==> src/rtl/draw_pkg.sv <==
// Shared types, default geometry and helpers for the layer draw engine.
package draw_pkg;

  localparam int DEF_FB_WIDTH   = 320;
  localparam int DEF_FB_HEIGHT  = 240;
  localparam int DEF_COLOR_BITS = 9;

  typedef enum logic [1:0] {
    DRAW,
    SWAP_WAIT,
    CLEAR
  } fbw_state_t;

  // Increment a 16-bit event counter by one, holding at full scale.
  function automatic logic [15:0] sat_inc16(input logic [15:0] value, input logic inc);
    return (inc && (value != 16'hFFFF)) ? value + 16'd1 : value;
  endfunction

endpackage

==> src/rtl/fb_addr_pipe.sv <==
// Two-stage pixel pipeline: stage 1 clips and forms y*FB_WIDTH, stage 2 adds x
// and presents the framebuffer write address, colour and valid.
module fb_addr_pipe
  import draw_pkg::*;
#(
  parameter int FB_WIDTH   = DEF_FB_WIDTH,
  parameter int FB_HEIGHT  = DEF_FB_HEIGHT,
  parameter int COLOR_BITS = DEF_COLOR_BITS,
  parameter int ADDR_W     = 17
) (
  input  logic                  clk,
  input  logic                  reset,
  input  logic                  in_en,
  input  logic [31:0]           in_x,
  input  logic [31:0]           in_y,
  input  logic [COLOR_BITS-1:0] in_color,
  output logic                  clip,
  output logic                  s1_valid,
  output logic                  out_valid,
  output logic [ADDR_W-1:0]     out_addr,
  output logic [COLOR_BITS-1:0] out_color
);

  localparam logic [31:0] WIDTH_32  = 32'(FB_WIDTH);
  localparam logic [31:0] HEIGHT_32 = 32'(FB_HEIGHT);

  logic                  in_range;
  logic [ADDR_W-1:0]     x_q;
  logic [ADDR_W-1:0]     row_q;
  logic [COLOR_BITS-1:0] color_q;

  // Unsigned compare, so wrapped negative coordinates fall outside the frame.
  assign in_range = (in_x < WIDTH_32) && (in_y < HEIGHT_32);
  assign clip     = in_en && !in_range;

  // Stage 1: capture an in-frame pixel and its row base address.
  always_ff @(posedge clk or posedge reset) begin
    if (reset) begin
      s1_valid <= 1'b0;
      x_q      <= '0;
      row_q    <= '0;
      color_q  <= '0;
    end else begin
      // NOTE: state is updated with non-blocking assignments so every flop
      // samples the pre-edge value of its neighbours, independent of order.
      s1_valid <= in_en && in_range;
      if (in_en && in_range) begin
        x_q     <= in_x[ADDR_W-1:0];
        row_q   <= in_y[ADDR_W-1:0] * ADDR_W'(FB_WIDTH);
        color_q <= in_color;
      end
    end
  end

  // Stage 2: final linear address; data only moves when a pixel is present.
  always_ff @(posedge clk or posedge reset) begin
    if (reset) begin
      out_valid <= 1'b0;
      out_addr  <= '0;
      out_color <= '0;
    end else begin
      out_valid <= s1_valid;
      if (s1_valid) begin
        out_addr  <= row_q + x_q;
        out_color <= color_q;
      end
    end
  end

endmodule

==> src/rtl/draw_fb_writer.sv <==
// Framebuffer writer: clips the draw engine's pixel stream into back-bank
// writes, swaps banks on vertical blank after a request, then clears the new
// back bank.
module draw_fb_writer
  import draw_pkg::*;
#(
  parameter int                    FB_WIDTH    = DEF_FB_WIDTH,
  parameter int                    FB_HEIGHT   = DEF_FB_HEIGHT,
  parameter int                    COLOR_BITS  = DEF_COLOR_BITS,
  parameter int                    ADDR_W      = 17,
  parameter bit                    CLEAR_EN    = 1'b1,
  parameter logic [COLOR_BITS-1:0] CLEAR_COLOR = '0
) (
  input  logic                  clk,
  input  logic                  reset,
  input  logic [31:0]           draw_x,
  input  logic [31:0]           draw_y,
  input  logic [31:0]           draw_color,
  input  logic                  draw_en,
  input  logic                  swap_req,
  input  logic                  vblank,
  output logic                  fb_we,
  output logic                  fb_wbank,
  output logic [ADDR_W-1:0]     fb_waddr,
  output logic [COLOR_BITS-1:0] fb_wdata,
  output logic                  front_sel,
  output logic                  busy,
  output logic [15:0]           clip_count,
  output logic [15:0]           drop_count
);

  localparam logic [ADDR_W-1:0] LAST_ADDR = ADDR_W'(FB_WIDTH * FB_HEIGHT - 1);

  fbw_state_t            state;
  fbw_state_t            state_nxt;
  logic                  vblank_q;
  logic                  vbl_pend;
  logic                  swap_fire;
  logic [ADDR_W-1:0]     clear_addr;
  logic                  pipe_clip;
  logic                  pipe_s1_valid;
  logic                  pipe_we;
  logic [ADDR_W-1:0]     pipe_addr;
  logic [COLOR_BITS-1:0] pipe_color;
  logic                  unused_color_hi;

  assign unused_color_hi = ^draw_color[31:COLOR_BITS];

  fb_addr_pipe #(
    .FB_WIDTH   (FB_WIDTH),
    .FB_HEIGHT  (FB_HEIGHT),
    .COLOR_BITS (COLOR_BITS),
    .ADDR_W     (ADDR_W)
  ) u_pipe (
    .clk       (clk),
    .reset     (reset),
    .in_en     (draw_en && (state == DRAW)),
    .in_x      (draw_x),
    .in_y      (draw_y),
    .in_color  (draw_color[COLOR_BITS-1:0]),
    .clip      (pipe_clip),
    .s1_valid  (pipe_s1_valid),
    .out_valid (pipe_we),
    .out_addr  (pipe_addr),
    .out_color (pipe_color)
  );

  // The swap waits for a latched vblank edge and an empty pipeline, so no
  // in-flight pixel can land in the bank that is about to be displayed.
  assign swap_fire = (state == SWAP_WAIT) && vbl_pend && !pipe_s1_valid && !pipe_we;
  assign fb_wbank  = ~front_sel;

  // FSM state register.
  always_ff @(posedge clk or posedge reset) begin
    if (reset) state <= DRAW;
    else       state <= state_nxt;
  end

  // Next state and the write-port mux between pipeline and clear engine.
  always_comb begin
    // NOTE: every output of this block gets a default first, so no path
    // through the case statement can leave a value held (no latches).
    state_nxt = state;
    busy      = (state != DRAW);
    fb_we     = pipe_we;
    fb_waddr  = pipe_addr;
    fb_wdata  = pipe_color;
    case (state)
      DRAW: begin
        if (swap_req) state_nxt = SWAP_WAIT;
      end
      SWAP_WAIT: begin
        if (swap_fire) state_nxt = CLEAR_EN ? CLEAR : DRAW;
      end
      CLEAR: begin
        fb_we    = 1'b1;
        fb_waddr = clear_addr;
        fb_wdata = CLEAR_COLOR;
        if (clear_addr == LAST_ADDR) state_nxt = DRAW;
      end
      default: state_nxt = DRAW;
    endcase
  end

  // Bank select, vblank edge capture and the pending-swap flag.
  always_ff @(posedge clk or posedge reset) begin
    if (reset) begin
      front_sel <= 1'b0;
      vblank_q  <= 1'b0;
      vbl_pend  <= 1'b0;
    end else begin
      vblank_q <= vblank;
      if (swap_fire) begin
        front_sel <= ~front_sel;
        vbl_pend  <= 1'b0;
      end else if ((state == SWAP_WAIT) && vblank && !vblank_q) begin
        vbl_pend <= 1'b1;
      end
    end
  end

  // Clear address walks the whole visible area once per swap.
  always_ff @(posedge clk or posedge reset) begin
    if (reset) begin
      clear_addr <= '0;
    end else if (swap_fire) begin
      clear_addr <= '0;
    end else if (state == CLEAR) begin
      clear_addr <= clear_addr + 1'b1;
    end
  end

  // Saturating statistics for clipped and dropped pixels.
  always_ff @(posedge clk or posedge reset) begin
    if (reset) begin
      clip_count <= '0;
      drop_count <= '0;
    end else begin
      clip_count <= sat_inc16(clip_count, pipe_clip);
      drop_count <= sat_inc16(drop_count, draw_en && (state != DRAW));
    end
  end

endmodule

==> config.mk <==
export PLATFORM = asap7
export DESIGN_NAME = draw_fb_writer
export DESIGN_NICKNAME = d
export VERILOG_FILES = /design/src/rtl/draw_pkg.sv /design/src/rtl/fb_addr_pipe.sv /design/src/rtl/draw_fb_writer.sv
export SDC_FILE = /design/constraint.sdc
export NUM_CORES = 1
export LEC_CHECK = 0
export BUFFER_PORTS_ARGS = -buffer_cell BUFx2_ASAP7_75t_R
export CELL_PAD_IN_SITES_DETAIL_PLACEMENT = 0
export CELL_PAD_IN_SITES_GLOBAL_PLACEMENT = 2
export CORE_UTILIZATION = 37
export CORNER = WC
export CTS_BUF_LIST = BUFx16f_ASAP7_75t_R
export DETAILED_ROUTE_END_ITERATION = 7
export PLACE_DENSITY = 0.93
export SYNTH_ARGS = -nofsm -noshare
export SYNTH_HDL_FRONTEND = slang
export SYNTH_SLANG_ARGS = --single-unit
==> constraint.sdc <==
# times in ps, capacitances in fF
create_clock -name clk -period 870 [get_ports clk]
set_input_delay 261 -clock clk [delete_from_list [all_inputs] [get_ports clk]]
set_output_delay 261 -clock clk [all_outputs]
set_load 2 [all_outputs]
# Word-level counts from Yosys, hierarchy flattened
# Cells that the tools add are included.
dict set report totals {
  reg_bits 119
  latch_bits 0
  ram_bits 0
  romBits 0
  output_inout_bits 62
  elab_cells 62
  mem_count 0
}
dict set report classes {
  addsub 4
  mul 1
  div 0
  magnitude_cmp 2
  eq_ne 8
  shifts 0
  n_mux 11
  bitwise 1
  reduce_logical 21
}
# op n
set ops {}
lappend ops {{two-way mux 17 bit} 3}
lappend ops {{adder 16 x 1 -> 16 bit, second input constant} 2}
lappend ops {{less-than comparator 32 x 8 -> 1 bit, second input constant} 1}
lappend ops {{less-than comparator 32 x 9 -> 1 bit, second input constant} 1}
lappend ops {{inequality test 16 bit, second input constant} 2}
lappend ops {{adder 17 x 1 -> 17 bit, second input constant} 1}
lappend ops {{adder 17 bit} 1}
lappend ops {{== test 17 bit, second input constant} 1}
lappend ops {{multiplier 17 x 3 -> 11 bit, second input constant} 1}
lappend ops {{logical AND 1 bit} 12}
lappend ops {{two-way mux 9 bit} 1}
lappend ops {{two-way mux 2 bit} 3}
lappend ops {{inequality test 2 bit, second input constant} 3}
lappend ops {{one-hot mux 2 bit (3 select lines)} 1}
lappend ops {{nonzero test 2 bit} 3}
lappend ops {{zero test 1 bit} 4}
lappend ops {{two-way mux 1 bit} 3}
lappend ops {{AND reduction 3 bit} 1}
lappend ops {{== test 2 x 1 -> 1 bit, second input constant} 1}
lappend ops {{== test 2 bit, second input constant} 1}
lappend ops {{zero test 2 bit} 1}
lappend ops {{inverter 1 bit} 1}

# Logic depth before layout (Yosys ltp)
# Gate-level depths: netlist of run 1.
dict set report logic_depth {
  ltp_word 6
  mapped_depth 9
}

# Cells and area by module
# From an unflattened synthesis of run 1, not the netlist that was laid out.
dict set report unflattened {
  hier_cells 760
  area_unflattened_um2 106.317
}
# module n_inst cells_each area_per_inst_um2 seq_area_each_um2
set modules_own_cells {}
lappend modules_own_cells {fb_addr_pipe 1 410 58.393 24.640}
lappend modules_own_cells {draw_fb_writer 1 350 47.924 20.470}

# Worst setup path after synthesis of run 1
# No wires, ideal clock.
dict set report synth_path {
  kind {input-to-reg}
  start {input port draw_x[30]}
  end {register clip_count[14]}
  t_arrival_ps 648.9
  required_ps 831.7
  slack_ps 182.7
  cell_stages 7
  n_path_buf 0
  cell_sequence {OR4x1 OR5x1 NOR3x1 AOI221x1 NAND2x1 OR3x2 XNOR2x1}
}
dict set report synth_via {
  elab_chain_cells 5
}
# element line_no
set synth_rtl {}
lappend synth_rtl {{start, declared} draw_fb_writer.sv:16} ;# input logic [31:0] draw_x,
lappend synth_rtl {{less-than comparator 32 x 9 -> 1 bit} fb_addr_pipe.sv:33} ;# assign in_range = (in_x < WIDTH_32) && (in_y < HEIGHT_32);
lappend synth_rtl {{logical AND 1 bit} fb_addr_pipe.sv:33}
lappend synth_rtl {{zero test 1 bit} fb_addr_pipe.sv:34} ;# assign clip = in_en && !in_range;
lappend synth_rtl {{logical AND 1 bit} fb_addr_pipe.sv:34}
lappend synth_rtl {{logical AND 1 bit} draw_pkg.sv:16} ;# return (inc && (value != 16'hFFFF)) ? value + 16'd1 : value;
lappend synth_rtl {{end signal, assigned} draw_fb_writer.sv:139} ;# clip_count <= sat_inc16(clip_count, pipe_clip);
lappend synth_rtl {{end, declared} draw_fb_writer.sv:28} ;# output logic [15:0] clip_count,
# Every way passes these cells.
# A chain may end at the register's enable or synchronous reset.

# Worst setup path in the final report of run 1
dict set report layout_path {
  start {register state[1]}
  end {output port fb_waddr[9]}
}
dict set report layout_via {
  elab_chain_cells 2
}
# element line_no
set layout_rtl {}
lappend layout_rtl {{start, declared} draw_fb_writer.sv:34} ;# fbw_state_t state;
lappend layout_rtl {{start signal, assigned} draw_fb_writer.sv:76} ;# else state <= state_nxt;
lappend layout_rtl {{== test 2 bit} draw_fb_writer.sv:88} ;# case (state)
lappend layout_rtl {{two-way mux 17 bit} draw_fb_writer.sv:88}
lappend layout_rtl {{end, declared} draw_fb_writer.sv:24} ;# output logic [ADDR_W-1:0] fb_waddr,
# Every way passes these cells.

==> results of run 1 <==
[cell type report]
cell class / instances / area, um2 / share of cell area, %
Clock buffer: 17 / 5.45 / 4.42
Clock inverter: 15 / 1.72 / 1.40
Inverter: 70 / 3.12 / 2.53
Multi-Input combinational cell: 438 / 48.2 / 39.2
Sequential cell: 119 / 45.1 / 36.6
Tap cell: 120 / 3.50 / 2.84
Tie cell: 119 / 5.21 / 4.22
Timing Repair Buffer: 148 / 10.9 / 8.83
[layout by cell type, fill, tap and decap left out, drive strengths merged]
| cell type | instances |
|---|---|
| BUF | 165 |
| DFFASRHQN | 119 |
| TIEHI | 119 |
| INV | 84 |
| OA21 | 55 |
| NAND2 | 54 |
| XNOR2 | 42 |
| AND2 | 38 |
| NOR2 | 30 |
| AOI21 | 28 |
| AND3 | 23 |
| OR3 | 22 |
| XOR2 | 20 |
| AO21 | 20 |
| OAI21 | 19 |
| OR4 | 15 |
| OA211 | 13 |
| OR5 | 13 |
| AND4 | 10 |
| OR2 | 8 |
| MAJ | 7 |
| AO22 | 3 |
| OA22 | 3 |
| NOR3 | 3 |
| AOI22 | 2 |
| FA | 2 |
| AND5 | 2 |
| AO211 | 1 |
| OA31 | 1 |
| OA221 | 1 |
| NAND3 | 1 |
| AOI221 | 1 |
| AO32 | 1 |
| CKINVDC | 1 |
[power by group through the flow]
| stage | Combinational, uW | Sequential [uW] | Clock (uW) |
|---|---|---|---|
| final | 114 | 125 | 181 |
| after detailed placement | 115 | 127 | 0 |
| after global placement | 115 | 127 | 0 |
| after global routing | 121 | 126 | 188 |
| after CTS | 115 | 125 | 183 |
| after floorplan | 87.4 | 124 | 0 |
[cell families after synthesis]
kind of cell,Yosys count,share of synthesized area (%)
AND/OR/NAND/NOR,219,20.7
AO/OA/AOI/OAI,148,16.7
other,1,0.0444
buffers and inverters,98,5.19
XOR/XNOR,62,10.1
flip-flops,119,45.8
adder cells (fa/ha/maj),9,1.35
[registers in the layout (all words and copies together), names as in the netlist]
signal / count
u_pipe.color_q: 9
u_pipe.out_valid: 1
u_pipe.out_addr: 17
drop_count: 16
u_pipe.x_q: 17
u_pipe.row_q: 11
u_pipe.s1_valid: 1
clear_addr: 17
front_sel: 1
state: 2
vbl_pend: 1
u_pipe.out_color: 9
clip_count: 16
vblank_q: 1
[layer usage]
metal	vias up	track usage [%]	share of wire, %
M1	2597	-	-
M2	3615	15.7	40
M3	284	12.5	48
M4	103	2.19	6.6
M5	0	2.71	5.2
M6	0	0	0
M7	-	0	0
[stage by stage]
stage	hold WS (ps)	utilization, %
2_1_floorplan	82.1	-
3_3_place_gp	84.6	44.1
3_5_place_dp	84.0	44.1
4_1_cts	80.5	46.8
5_1_grt	81.6	46.8
6_report	80.0	46.8
[cells in the mapped netlist]
master / count / area, um2
DFFASRHQNx1: 119 / 45.1
INVx1: 70 / 3.06
OA21x2: 55 / 5.61
NAND2x1: 54 / 4.72
XNOR2x2: 39 / 6.25
AND2x2: 38 / 3.32
NOR2x1: 30 / 2.62
AOI21x1: 28 / 3.27
BUFx2: 27 / 1.97
AND3x1: 23 / 2.01
OR3x1: 21 / 1.84
AO21x1: 20 / 1.75
XOR2x2: 20 / 3.21
OAI21x1: 19 / 2.22
OR4x1: 15 / 1.53
OA211x2: 13 / 1.52
OR5x1: 13 / 1.52
AND4x1: 10 / 1.02
OR2x2: 8 / 0.700
MAJx2: 7 / 0.919
AO22x1: 3 / 0.394
NOR3x1: 3 / 0.481
OA22x2: 3 / 0.437
XNOR2x1: 3 / 0.525
AOI22x1: 2 / 0.292
FAx1: 2 / 0.408
AND5x1: 1 / 0.117
AND5x2: 1 / 0.292
AO211x2: 1 / 0.233
AO32x1: 1 / 0.117
AOI221x1: 1 / 0.204
BUFx3: 1 / 0.0875
NAND3x1: 1 / 0.160
OA221x2: 1 / 0.233
OA31x2: 1 / 0.219
OR3x2: 1 / 0.102
TIEHIx1: 1 / 0.0437
[critical path: cells and delay by family, from the launching register on]
kind	cells	cell delay, ps
flip-flops	1	121
buffers and inverters	3	175
AND/OR/NAND/NOR	2	61
AO/OA/AOI/OAI	1	36
[how the worst max path moves through the flow]
stage / end / slack, ps / startpoint
5_1_grt: fb_waddr[14] / 106 / state[1]
4_1_cts: fb_waddr[14] / 124 / state[1]
3_3_place_gp: clip_count[9] / 114 / draw_y[9]
3_5_place_dp: clip_count[9] / 112 / draw_y[9]
2_1_floorplan: clear_addr[0] / 46 / reset
6_report: fb_waddr[9] / 131 / state[1]
==> flow_metrics.py, run 1 <==
metrics = {
    "power_and_ir_drop": {
        "p_sw_share_pct": 33.4,
        "intPower_uw": 278,
        "irDropWorstVdd_uv": 1900,
        "power.switching_uw": 140,
        "seqPwrFrac_pct": 29.8,
        "clock_power_share_pct": 43.1,
        "p_leak_uw": 1.41,
        "p_per_area_nw_per_um2": 3410,
        "combPwrFrac_pct": 27.1,
        "total_power_uw": 420,
    },
    "clock_network": {
        "cts_resized": 0,
        "postCtsSetupRepairBufs": 0,
        "cts_buffers": 17,
        "cts_max_path_buffers": 2,
        "clk_pin_slew_ps": 16,
        "h-tree-depth": 4,
        "cts_hold_buf": 0,
        "cts_tree": "built",
        "cts.sinks": 119,
        "clock_latency_ps": 82,
        "root_buffer": "BUFx16f",
    },
    "setup_path": {
        "r2r_start": "state[1]",
        "crit_type": "flip-flop to output port",
        "r2r_setup_slack_ps": 269,
        "cp.arrival_ps": 478,
        "path_cells": "INVx1 > NAND2x1 > BUFx2 > NAND2x1 > OA21x2 > BUFx2",
        "crit_fanout": 15,
        "r2r-end": "clear_addr[16]",
        "critPathMaxStageDelay_ps": 121,
        "cp-start-kind": "flip-flop",
        "crit_path_end_kind": "output port",
        "crit_slowest_cell": "DFFASRHQNx1",
        "required_ps": 609,
        "worstRegToRegCells": 8,
    },
    "placed_design": {
        "io_buffers": 139,
        "place_congestion": 0.535,
        "dpl_cell_area_um2": 116,
        "post-place-cells": 1014,
        "dp_hpwl_mm": 1.37,
        "pre_cts_slack_ps": 112,
    },
    "route": {
        "drtAntennaViolNets": 0,
        "wirelength_mm": 1.80,
        "vias_per_cell": 6.31,
        "route.layer.m2.wl_um": 722,
        "wl_m3_um": 859,
        "first_iter_violations": 102,
        "wire_per_inst_um": 1.72,
        "firstDrtPassIters": 3,
        "route.detailed.drc": 0,
        "m4WireLength_um": 118,
        "num_vias": 6599,
    },
    "timing": {
        "final.min_clock_period_ps": 739,
        "max_freq_mhz": 1350,
        "finClkSkew_ps": 7.47,
        "fin_setup_tns_ps": 0,
        "drv_slew": 0,
        "setup_viol": 0,
        "timing.slew.headroom_pct": 39.5,
        "fin_ws_ps": 131,
        "hold_viol": 0,
        "period_share_pct": 84.9,
        "worst-slew-pin-transition_ps": 194,
        "grt_setup_unrepaired": "false",
    },
    "die": {
        "start_util_pct": 37.4,
        "num_rows": 60,
        "fp.dieW_um": 18.3,
        "die_h_um": 18.3,
        "ios": 163,
        "dieArea_um2": 336,
        "coreArea_um2": 263,
    },
    "finish": {
        "n_antenna_cell": 0,
        "fin_nets": 1016,
        "stdcell_count": 1046,
        "syn2layout_area_growth_pct": 25.1,
        "fillerInstances": 1365,
        "drive_gt1_share_pct": 40.0,
        "fin_area_um2": 123,
    },
    "yosys": {
        "synth.avg_cell_area_um2": 0.150,
        "yosys_warnings": 1,
        "syn-cell-area_um2": 98.5,
        "synth-seq-cells": 119,
        "synth_seq_area_share_pct": 45.8,
        "syn_inst": 656,
        "ys_types": 37,
    },
    "run_status": {
        "status": "finished clean",
    },
    "global_routing": {
        "grt-ovfl-total": 0,
        "grt_util_all_layers_pct": 6.68,
        "grt_pass1_wl_mm": 2.97,
        "grt_max_degree": 56,
        "grt_pass1_vias": 6206,
    },
    "worst_hold_path": {
        "hp-start": "u_pipe.x_q[5]",
        "hp-class": "flip-flop to flip-flop",
        "whs_endpoint": "u_pipe.out_addr[5]",
        "hold_depth": 1,
    },
    "flow_run": {
        "drv_cap": 0,
    },
}
Note: power is estimated with default switching activity, not from simulation.
==> run 2: changes to the inputs <==
- clock period: 870 -> 710 ps (I/O delays scaled with it)
==> run 2 against run 1 <==
Net effect:
- wire length grew 1.2%
- critical path depth decreased by 1
- cell area is 1.6% higher
- core utilization grew 0.76 points
- highest routed layer unchanged
==> flow_metrics.py, run 2 (synthesis results as in run 1) <==
metrics = {
    "run_status": {
        "status": "finished clean",
    },
    "setup_path": {
        "cp.arrival_ps": 455,
        "worstRegToRegCells": 8,
        "cp-start-kind": "flip-flop",
        "crit_type": "flip-flop to output port",
        "r2r-end": "clear_addr[16]",
        "crit_path_end_kind": "output port",
        "required_ps": 497,
        "crit_fanout": 17,
        "r2r_start": "state[1]",
        "r2r_setup_slack_ps": 125,
    },
    "die": {
        "dieArea_um2": 336,
        "coreArea_um2": 263,
        "start_util_pct": 37.4,
        "fp.dieW_um": 18.3,
        "num_rows": 60,
        "die_h_um": 18.3,
        "ios": 163,
    },
    "finish": {
        "drive_gt1_share_pct": 40.6,
        "final_cell_mix": "154 x BUFx2, 119 x DFFASRHQNx1, 119 x TIEHIx1, 68 x INVx1, 55 x OA21x2",
        "n_antenna_cell": 0,
        "reg_top3": "clear_addr x17, u_pipe.out_addr x17, u_pipe.x_q x17",
        "syn2layout_area_growth_pct": 27.1,
        "layout_commonest_cell": "BUFx2",
        "fin_nets": 1026,
    },
    "global_routing": {
        "grt_max_degree": 74,
        "grt-ovfl-total": 0,
        "grt_pass1_vias": 6348,
        "grt_pass1_wl_mm": 2.99,
        "grt_util_all_layers_pct": 6.70,
    },
    "clock_network": {
        "postCtsSetupRepairBufs": 0,
        "cts_resized": 0,
        "cts_hold_buf": 0,
        "cts.sinks": 119,
        "cts_max_path_buffers": 2,
        "cts_tree": "built",
        "clk_pin_slew_ps": 17,
        "root_buffer": "BUFx16f",
        "cts_buffers": 17,
        "clock_latency_ps": 83,
        "h-tree-depth": 4,
    },
    "worst_hold_path": {
        "hp-start": "u_pipe.color_q[0]",
        "hp-class": "flip-flop to flip-flop",
        "hold_depth": 1,
        "whs_endpoint": "u_pipe.out_color[0]",
    },
    "timing": {
        "finClkSkew_ps": 8.18,
        "period_share_pct": 94.1,
        "worst-slew-pin-transition_ps": 266,
        "hold_viol": 0,
        "final.min_clock_period_ps": 668,
        "setup_viol": 0,
        "max_freq_mhz": 1500,
        "drv_slew": 0,
        "fin_setup_tns_ps": 0,
        "fin_ws_ps": 41.6,
        "timing.slew.headroom_pct": 16.9,
        "grt_setup_unrepaired": "false",
    },
    "placed_design": {
        "place_congestion": 0.532,
        "dp_hpwl_mm": 1.39,
        "io_buffers": 139,
        "pre_cts_slack_ps": 34.8,
    },
    "route": {
        "wire_per_inst_um": 1.72,
        "num_vias": 6678,
        "route.detailed.drc": 0,
        "vias_per_cell": 6.32,
        "drtAntennaViolNets": 0,
        "first_iter_violations": 163,
        "firstDrtPassIters": 4,
        "wirelength_mm": 1.82,
    },
    "power_and_ir_drop": {
        "p_per_area_nw_per_um2": 4170,
        "p_leak_uw": 1.43,
        "total_power_uw": 522,
        "irDropWorstVdd_uv": 2290,
    },
    "flow_run": {
        "drv_cap": 0,
    },
}
-- run 2: cell count changes in the layout (fill, tap and decap cells not counted) --
| cell | delta |
|---|---|
| BUFx5 | -1 |
| BUFx3 | +2 |
| BUFx2 | +8 |
| INVx6 | +1 |
| INVx3 | -1 |
| BUFx6f | +1 |
| CKINVDCx5p33 | +3 |
| INVx4 | -2 |
| CKINVDCx6p67 | +2 |
| INVx5 | -3 |
-- run 2: worst max path at each step --
stage | startpoint | to | cells after the start
CTS | state[0] | fb_waddr[9] | 5
global placement | draw_y[9] | clip_count[9] | 8
floorplan | draw_x[30] | clip_count[14] | 7
detailed placement | draw_y[9] | clip_count[14] | 8
finish | state[0] | fb_waddr[9] | 5
global route | state[0] | fb_waddr[14] | 5
-- run 2: area by class of cell --
| type | count | area [um2] |
|---|---|---|
| Sequential cell | 119 | 45.1 |
| Multi-Input combinational cell | 438 | 48.2 |
| Tie cell | 119 | 5.21 |
| Tap cell | 120 | 3.50 |
| Timing Repair Buffer | 158 | 11.7 |
| Inverter | 70 | 3.13 |
| Clock inverter | 15 | 2.93 |
| Fill cell | 1360 | 138 |
| Clock buffer | 17 | 5.45 |
-- run 2: worst max-delay path, cell delays in order, from the launching register on --
cell and delay [ps]:
DFFASRHQNx1 146, NAND2x1 42, BUFx2 86, NAND2x1 30
OA21x2 34, BUFx2 33
-- run 2: per-stage QoR --
stage	hold WS [ps]	std cells	area, um2	utilization, %
6_report	79.8	1056	125	47.6
2_1_floorplan	82.1	774	104	-
3_5_place_dp	84.2	1024	117	44.4
3_3_place_gp	84.6	1024	117	44.4
4_1_cts	80.7	1056	125	47.6
5_1_grt	82.4	1056	125	47.6
-- run 2: per-layer routing --
| layer | vias up | track usage [%] | wire (um) |
|---|---|---|---|
| M1 | 2615 | - | - |
| M2 | 3663 | 15.6 | 725 |
| M3 | 299 | 12.7 | 877 |
| M4 | 101 | 2.04 | 119 |
| M5 | 0 | 2.78 | 93 |
| M6 | 0 | 0 | 0 |
| M7 | - | 0 | 0 |
-- run 2: power by group --
group	internal, uW	switching, uW	leakage, uW	total [uW]
Combinational	66.8	73.3	0.995	141
Sequential	137	15.8	0.282	153
Clock	140	87.8	0.149	228
Total	343	177	1.43	522
==> run 3: changes to the inputs <==
- HOLD_SLACK_MARGIN: unset -> 8.0
- SYNTH_HIERARCHICAL: unset -> 1
- SYNTH_MINIMUM_KEEP_SIZE: unset -> 0
==> run 3 against run 2 <==
Net effect:
- fmax rose by 2.2%
- area after synthesis rose by 7.9%
- cell count rose by 9.1%
- wire length grew 13%
- sequential cell count stayed put
- register-to-register slack gained 32 ps
- power fell by 3.0%
- clock power fell by 8%
- non-clock buffer count is 2 higher
- critical path depth unchanged
- via count grew 10%
- setup slack improved by 14 ps
- largest cell class unchanged
==> flow_metrics.py, run 3 <==
metrics = {
    "run_status": {
        "status": "finished clean",
    },
    "flow_run": {
        "drv_cap": 0,
    },
    "route": {
        "first_iter_violations": 108,
        "drtAntennaViolNets": 0,
        "firstDrtPassIters": 3,
        "m4WireLength_um": 171,
        "maxUsedRoutingLayer": "M5",
        "num_vias": 7368,
        "wirelength_mm": 2.06,
        "wl_m3_um": 994,
        "route.layer.m2.wl_um": 825,
        "wire_per_inst_um": 1.79,
        "vias_per_cell": 6.40,
        "route.detailed.drc": 0,
    },
    "setup_path": {
        "required_ps": 497,
        "crit_path_end_kind": "output port",
        "cp.arrival_ps": 441,
        "crit_end": "fb_waddr[4]",
        "cp-start-kind": "flip-flop",
        "crit_type": "flip-flop to output port",
        "worstRegToRegCells": 8,
        "r2r_setup_slack_ps": 157,
        "crit_fanout": 11,
        "r2r_start": "u_pipe/row_q[6]",
        "critPathLaunch": "state[1]",
        "r2r-end": "u_pipe/out_addr[16]",
    },
    "global_routing": {
        "grt-ovfl-total": 0,
        "grt_pass1_wl_mm": 3.39,
        "grt_max_degree": 49,
        "grt_util_all_layers_pct": 7.22,
        "grt_pass1_vias": 6919,
    },
    "timing": {
        "grt_setup_unrepaired": "false",
        "fin_setup_tns_ps": 0,
        "drv_slew": 0,
        "final.min_clock_period_ps": 654,
        "timing.slew.headroom_pct": 29.8,
        "setup_viol": 0,
        "finClkSkew_ps": 6.32,
        "worst-slew-pin-transition_ps": 225,
        "period_share_pct": 92.1,
        "max_freq_mhz": 1530,
        "hold_viol": 0,
    },
    "clock_network": {
        "cts.sinks": 119,
        "cts_resized": 0,
        "cts_hold_buf": 0,
        "root_buffer": "BUFx16f",
        "h-tree-depth": 4,
        "postCtsSetupRepairBufs": 0,
        "cts_max_path_buffers": 2,
        "cts_buffers": 17,
        "cts_tree": "built",
        "clock_latency_ps": 81,
        "clk_pin_slew_ps": 16,
    },
    "placed_design": {
        "io_buffers": 139,
        "place_congestion": 0.572,
        "dp_hpwl_mm": 1.62,
    },
    "yosys": {
        "synth_area_leaders": "DFFASRHQNx1 42%, OA21x2 5.7%, XNOR2x2 5.6%",
        "async_reset_ff_share_pct": 100,
        "syn-cell-area_um2": 106,
        "yosysMostFrequentCell": "DFFASRHQNx1",
        "yosys-top-cells-count": "119 x DFFASRHQNx1, 103 x INVx1, 59 x OA21x2",
        "synth_seq_area_share_pct": 42.4,
        "synth.largest_area_cell": "DFFASRHQNx1",
        "synth.avg_cell_area_um2": 0.140,
        "synth-seq-cells": 119,
        "synth_top_area_share_pct": 42.4,
        "ys_types": 39,
        "yosys_warnings": 33,
        "syn_inst": 760,
        "synth_ff_type": "DFFASRHQNx1",
    },
    "finish": {
        "final_cell_mix": "155 x BUFx2, 119 x DFFASRHQNx1, 119 x TIEHIx1, 101 x INVx1, 59 x OA21x2",
        "layout_commonest_cell": "BUFx2",
        "syn2layout_area_growth_pct": 22.7,
        "reg_top3": "clear_addr x17, u_pipe/out_addr x17, u_pipe/x_q x17",
        "fin_nets": 1119,
        "n_antenna_cell": 0,
        "drive_gt1_share_pct": 37.5,
    },
    "die": {
        "dieArea_um2": 359,
        "coreArea_um2": 283,
        "start_util_pct": 37.6,
        "num_rows": 62,
        "die_h_um": 19.0,
        "ios": 163,
        "fp.dieW_um": 19.0,
    },
    "power_and_ir_drop": {
        "p_per_area_nw_per_um2": 3880,
        "irDropWorstVdd_uv": 1870,
        "total_power_uw": 506,
        "p_leak_uw": 1.47,
    },
    "worst_hold_path": {
        "hp-class": "flip-flop to flip-flop",
    },
}
[run 3: cell count changes in the layout (fill, tap and decap cells not counted), moves of 6 or more]
cell / change
INVx1: +33
AO21x1: +21
AOI21x1: -21
OR4x1: +21
OR3x1: +20
NOR2x1: +11
OAI21x1: -11
AND2x2: -7
AND5x1: +7
INVx2: +7
OR5x1: -6
XNOR2x1: +6
[run 3: metrics by stage]
| step | utilization (%) | instances | hold WS (ps) | area, um2 | setup WS, ps |
|---|---|---|---|---|---|
| CTS | 46.1 | 1152 | 88.8 | 130 | 51.5 |
| floorplan | - | 877 | 82.6 | 111 | 8.43 |
| finish | 46.1 | 1152 | 87.1 | 130 | 55.8 |
| detailed placement | 43.8 | 1120 | 88.9 | 124 | 7.78 |
| global placement | 43.8 | 1120 | 87.3 | 124 | 10.8 |
| global route | 46.1 | 1152 | 92.6 | 130 | 36.1 |
[run 3: layer usage]
metal / vias up / track usage (%)
M3: 366 / 14.1
M5: 0 / 2.44
M1: 2926 / -
M6: 0 / 0
M4: 78 / 2.64
M7: - / 0
M2: 3998 / 16.3
[run 3: worst max-delay path, cell delays in order (launching register included)]
cell	delay [ps]
DFFASRHQNx1	90
INVx1	34
BUFx2	63
AND3x1	95
AO21x1	43
BUFx2	33
[run 3: layout make-up]
type,count,area [um2]
fillers,1500,152
tie cells,119,5.21
well taps,124,3.62
flip-flops and latches,119,45.1
repair buffers,160,12.0
clock buffers,17,5.45
multi-input cells,495,53.5
clock inverters,15,1.08
inverters,103,4.55
[run 3: worst min path at each step]
stage	cells after the start	slack [ps]	from	endpoint
after floorplan	1	83	clip_count[15]	clip_count[15]
after global placement	1	87	clip_count[15]	clip_count[15]
after detailed placement	1	89	clip_count[15]	clip_count[15]
after CTS	1	89	clip_count[15]	clip_count[15]
after global routing	1	93	clip_count[15]	clip_count[15]
final	1	87	clip_count[15]	clip_count[15]
[run 3: cell families after synthesis]
logic type               count (synthesis)  synth area share [%]
buffers and inverters                  144                  7.20
AO/OA/AOI/OAI                          147                  14.8
other                                    2                0.0823
adder cells (fa/ha/maj)                 12                  1.69
AND/OR/NAND/NOR                        274                  24.3
XOR/XNOR                                62                  9.48
flip-flops                             119                  42.4
[run 3: report_power, final]
part           internal (uW)  switching, uW
clock network            134           75.3
logic                   63.8           71.7
registers                139           21.8
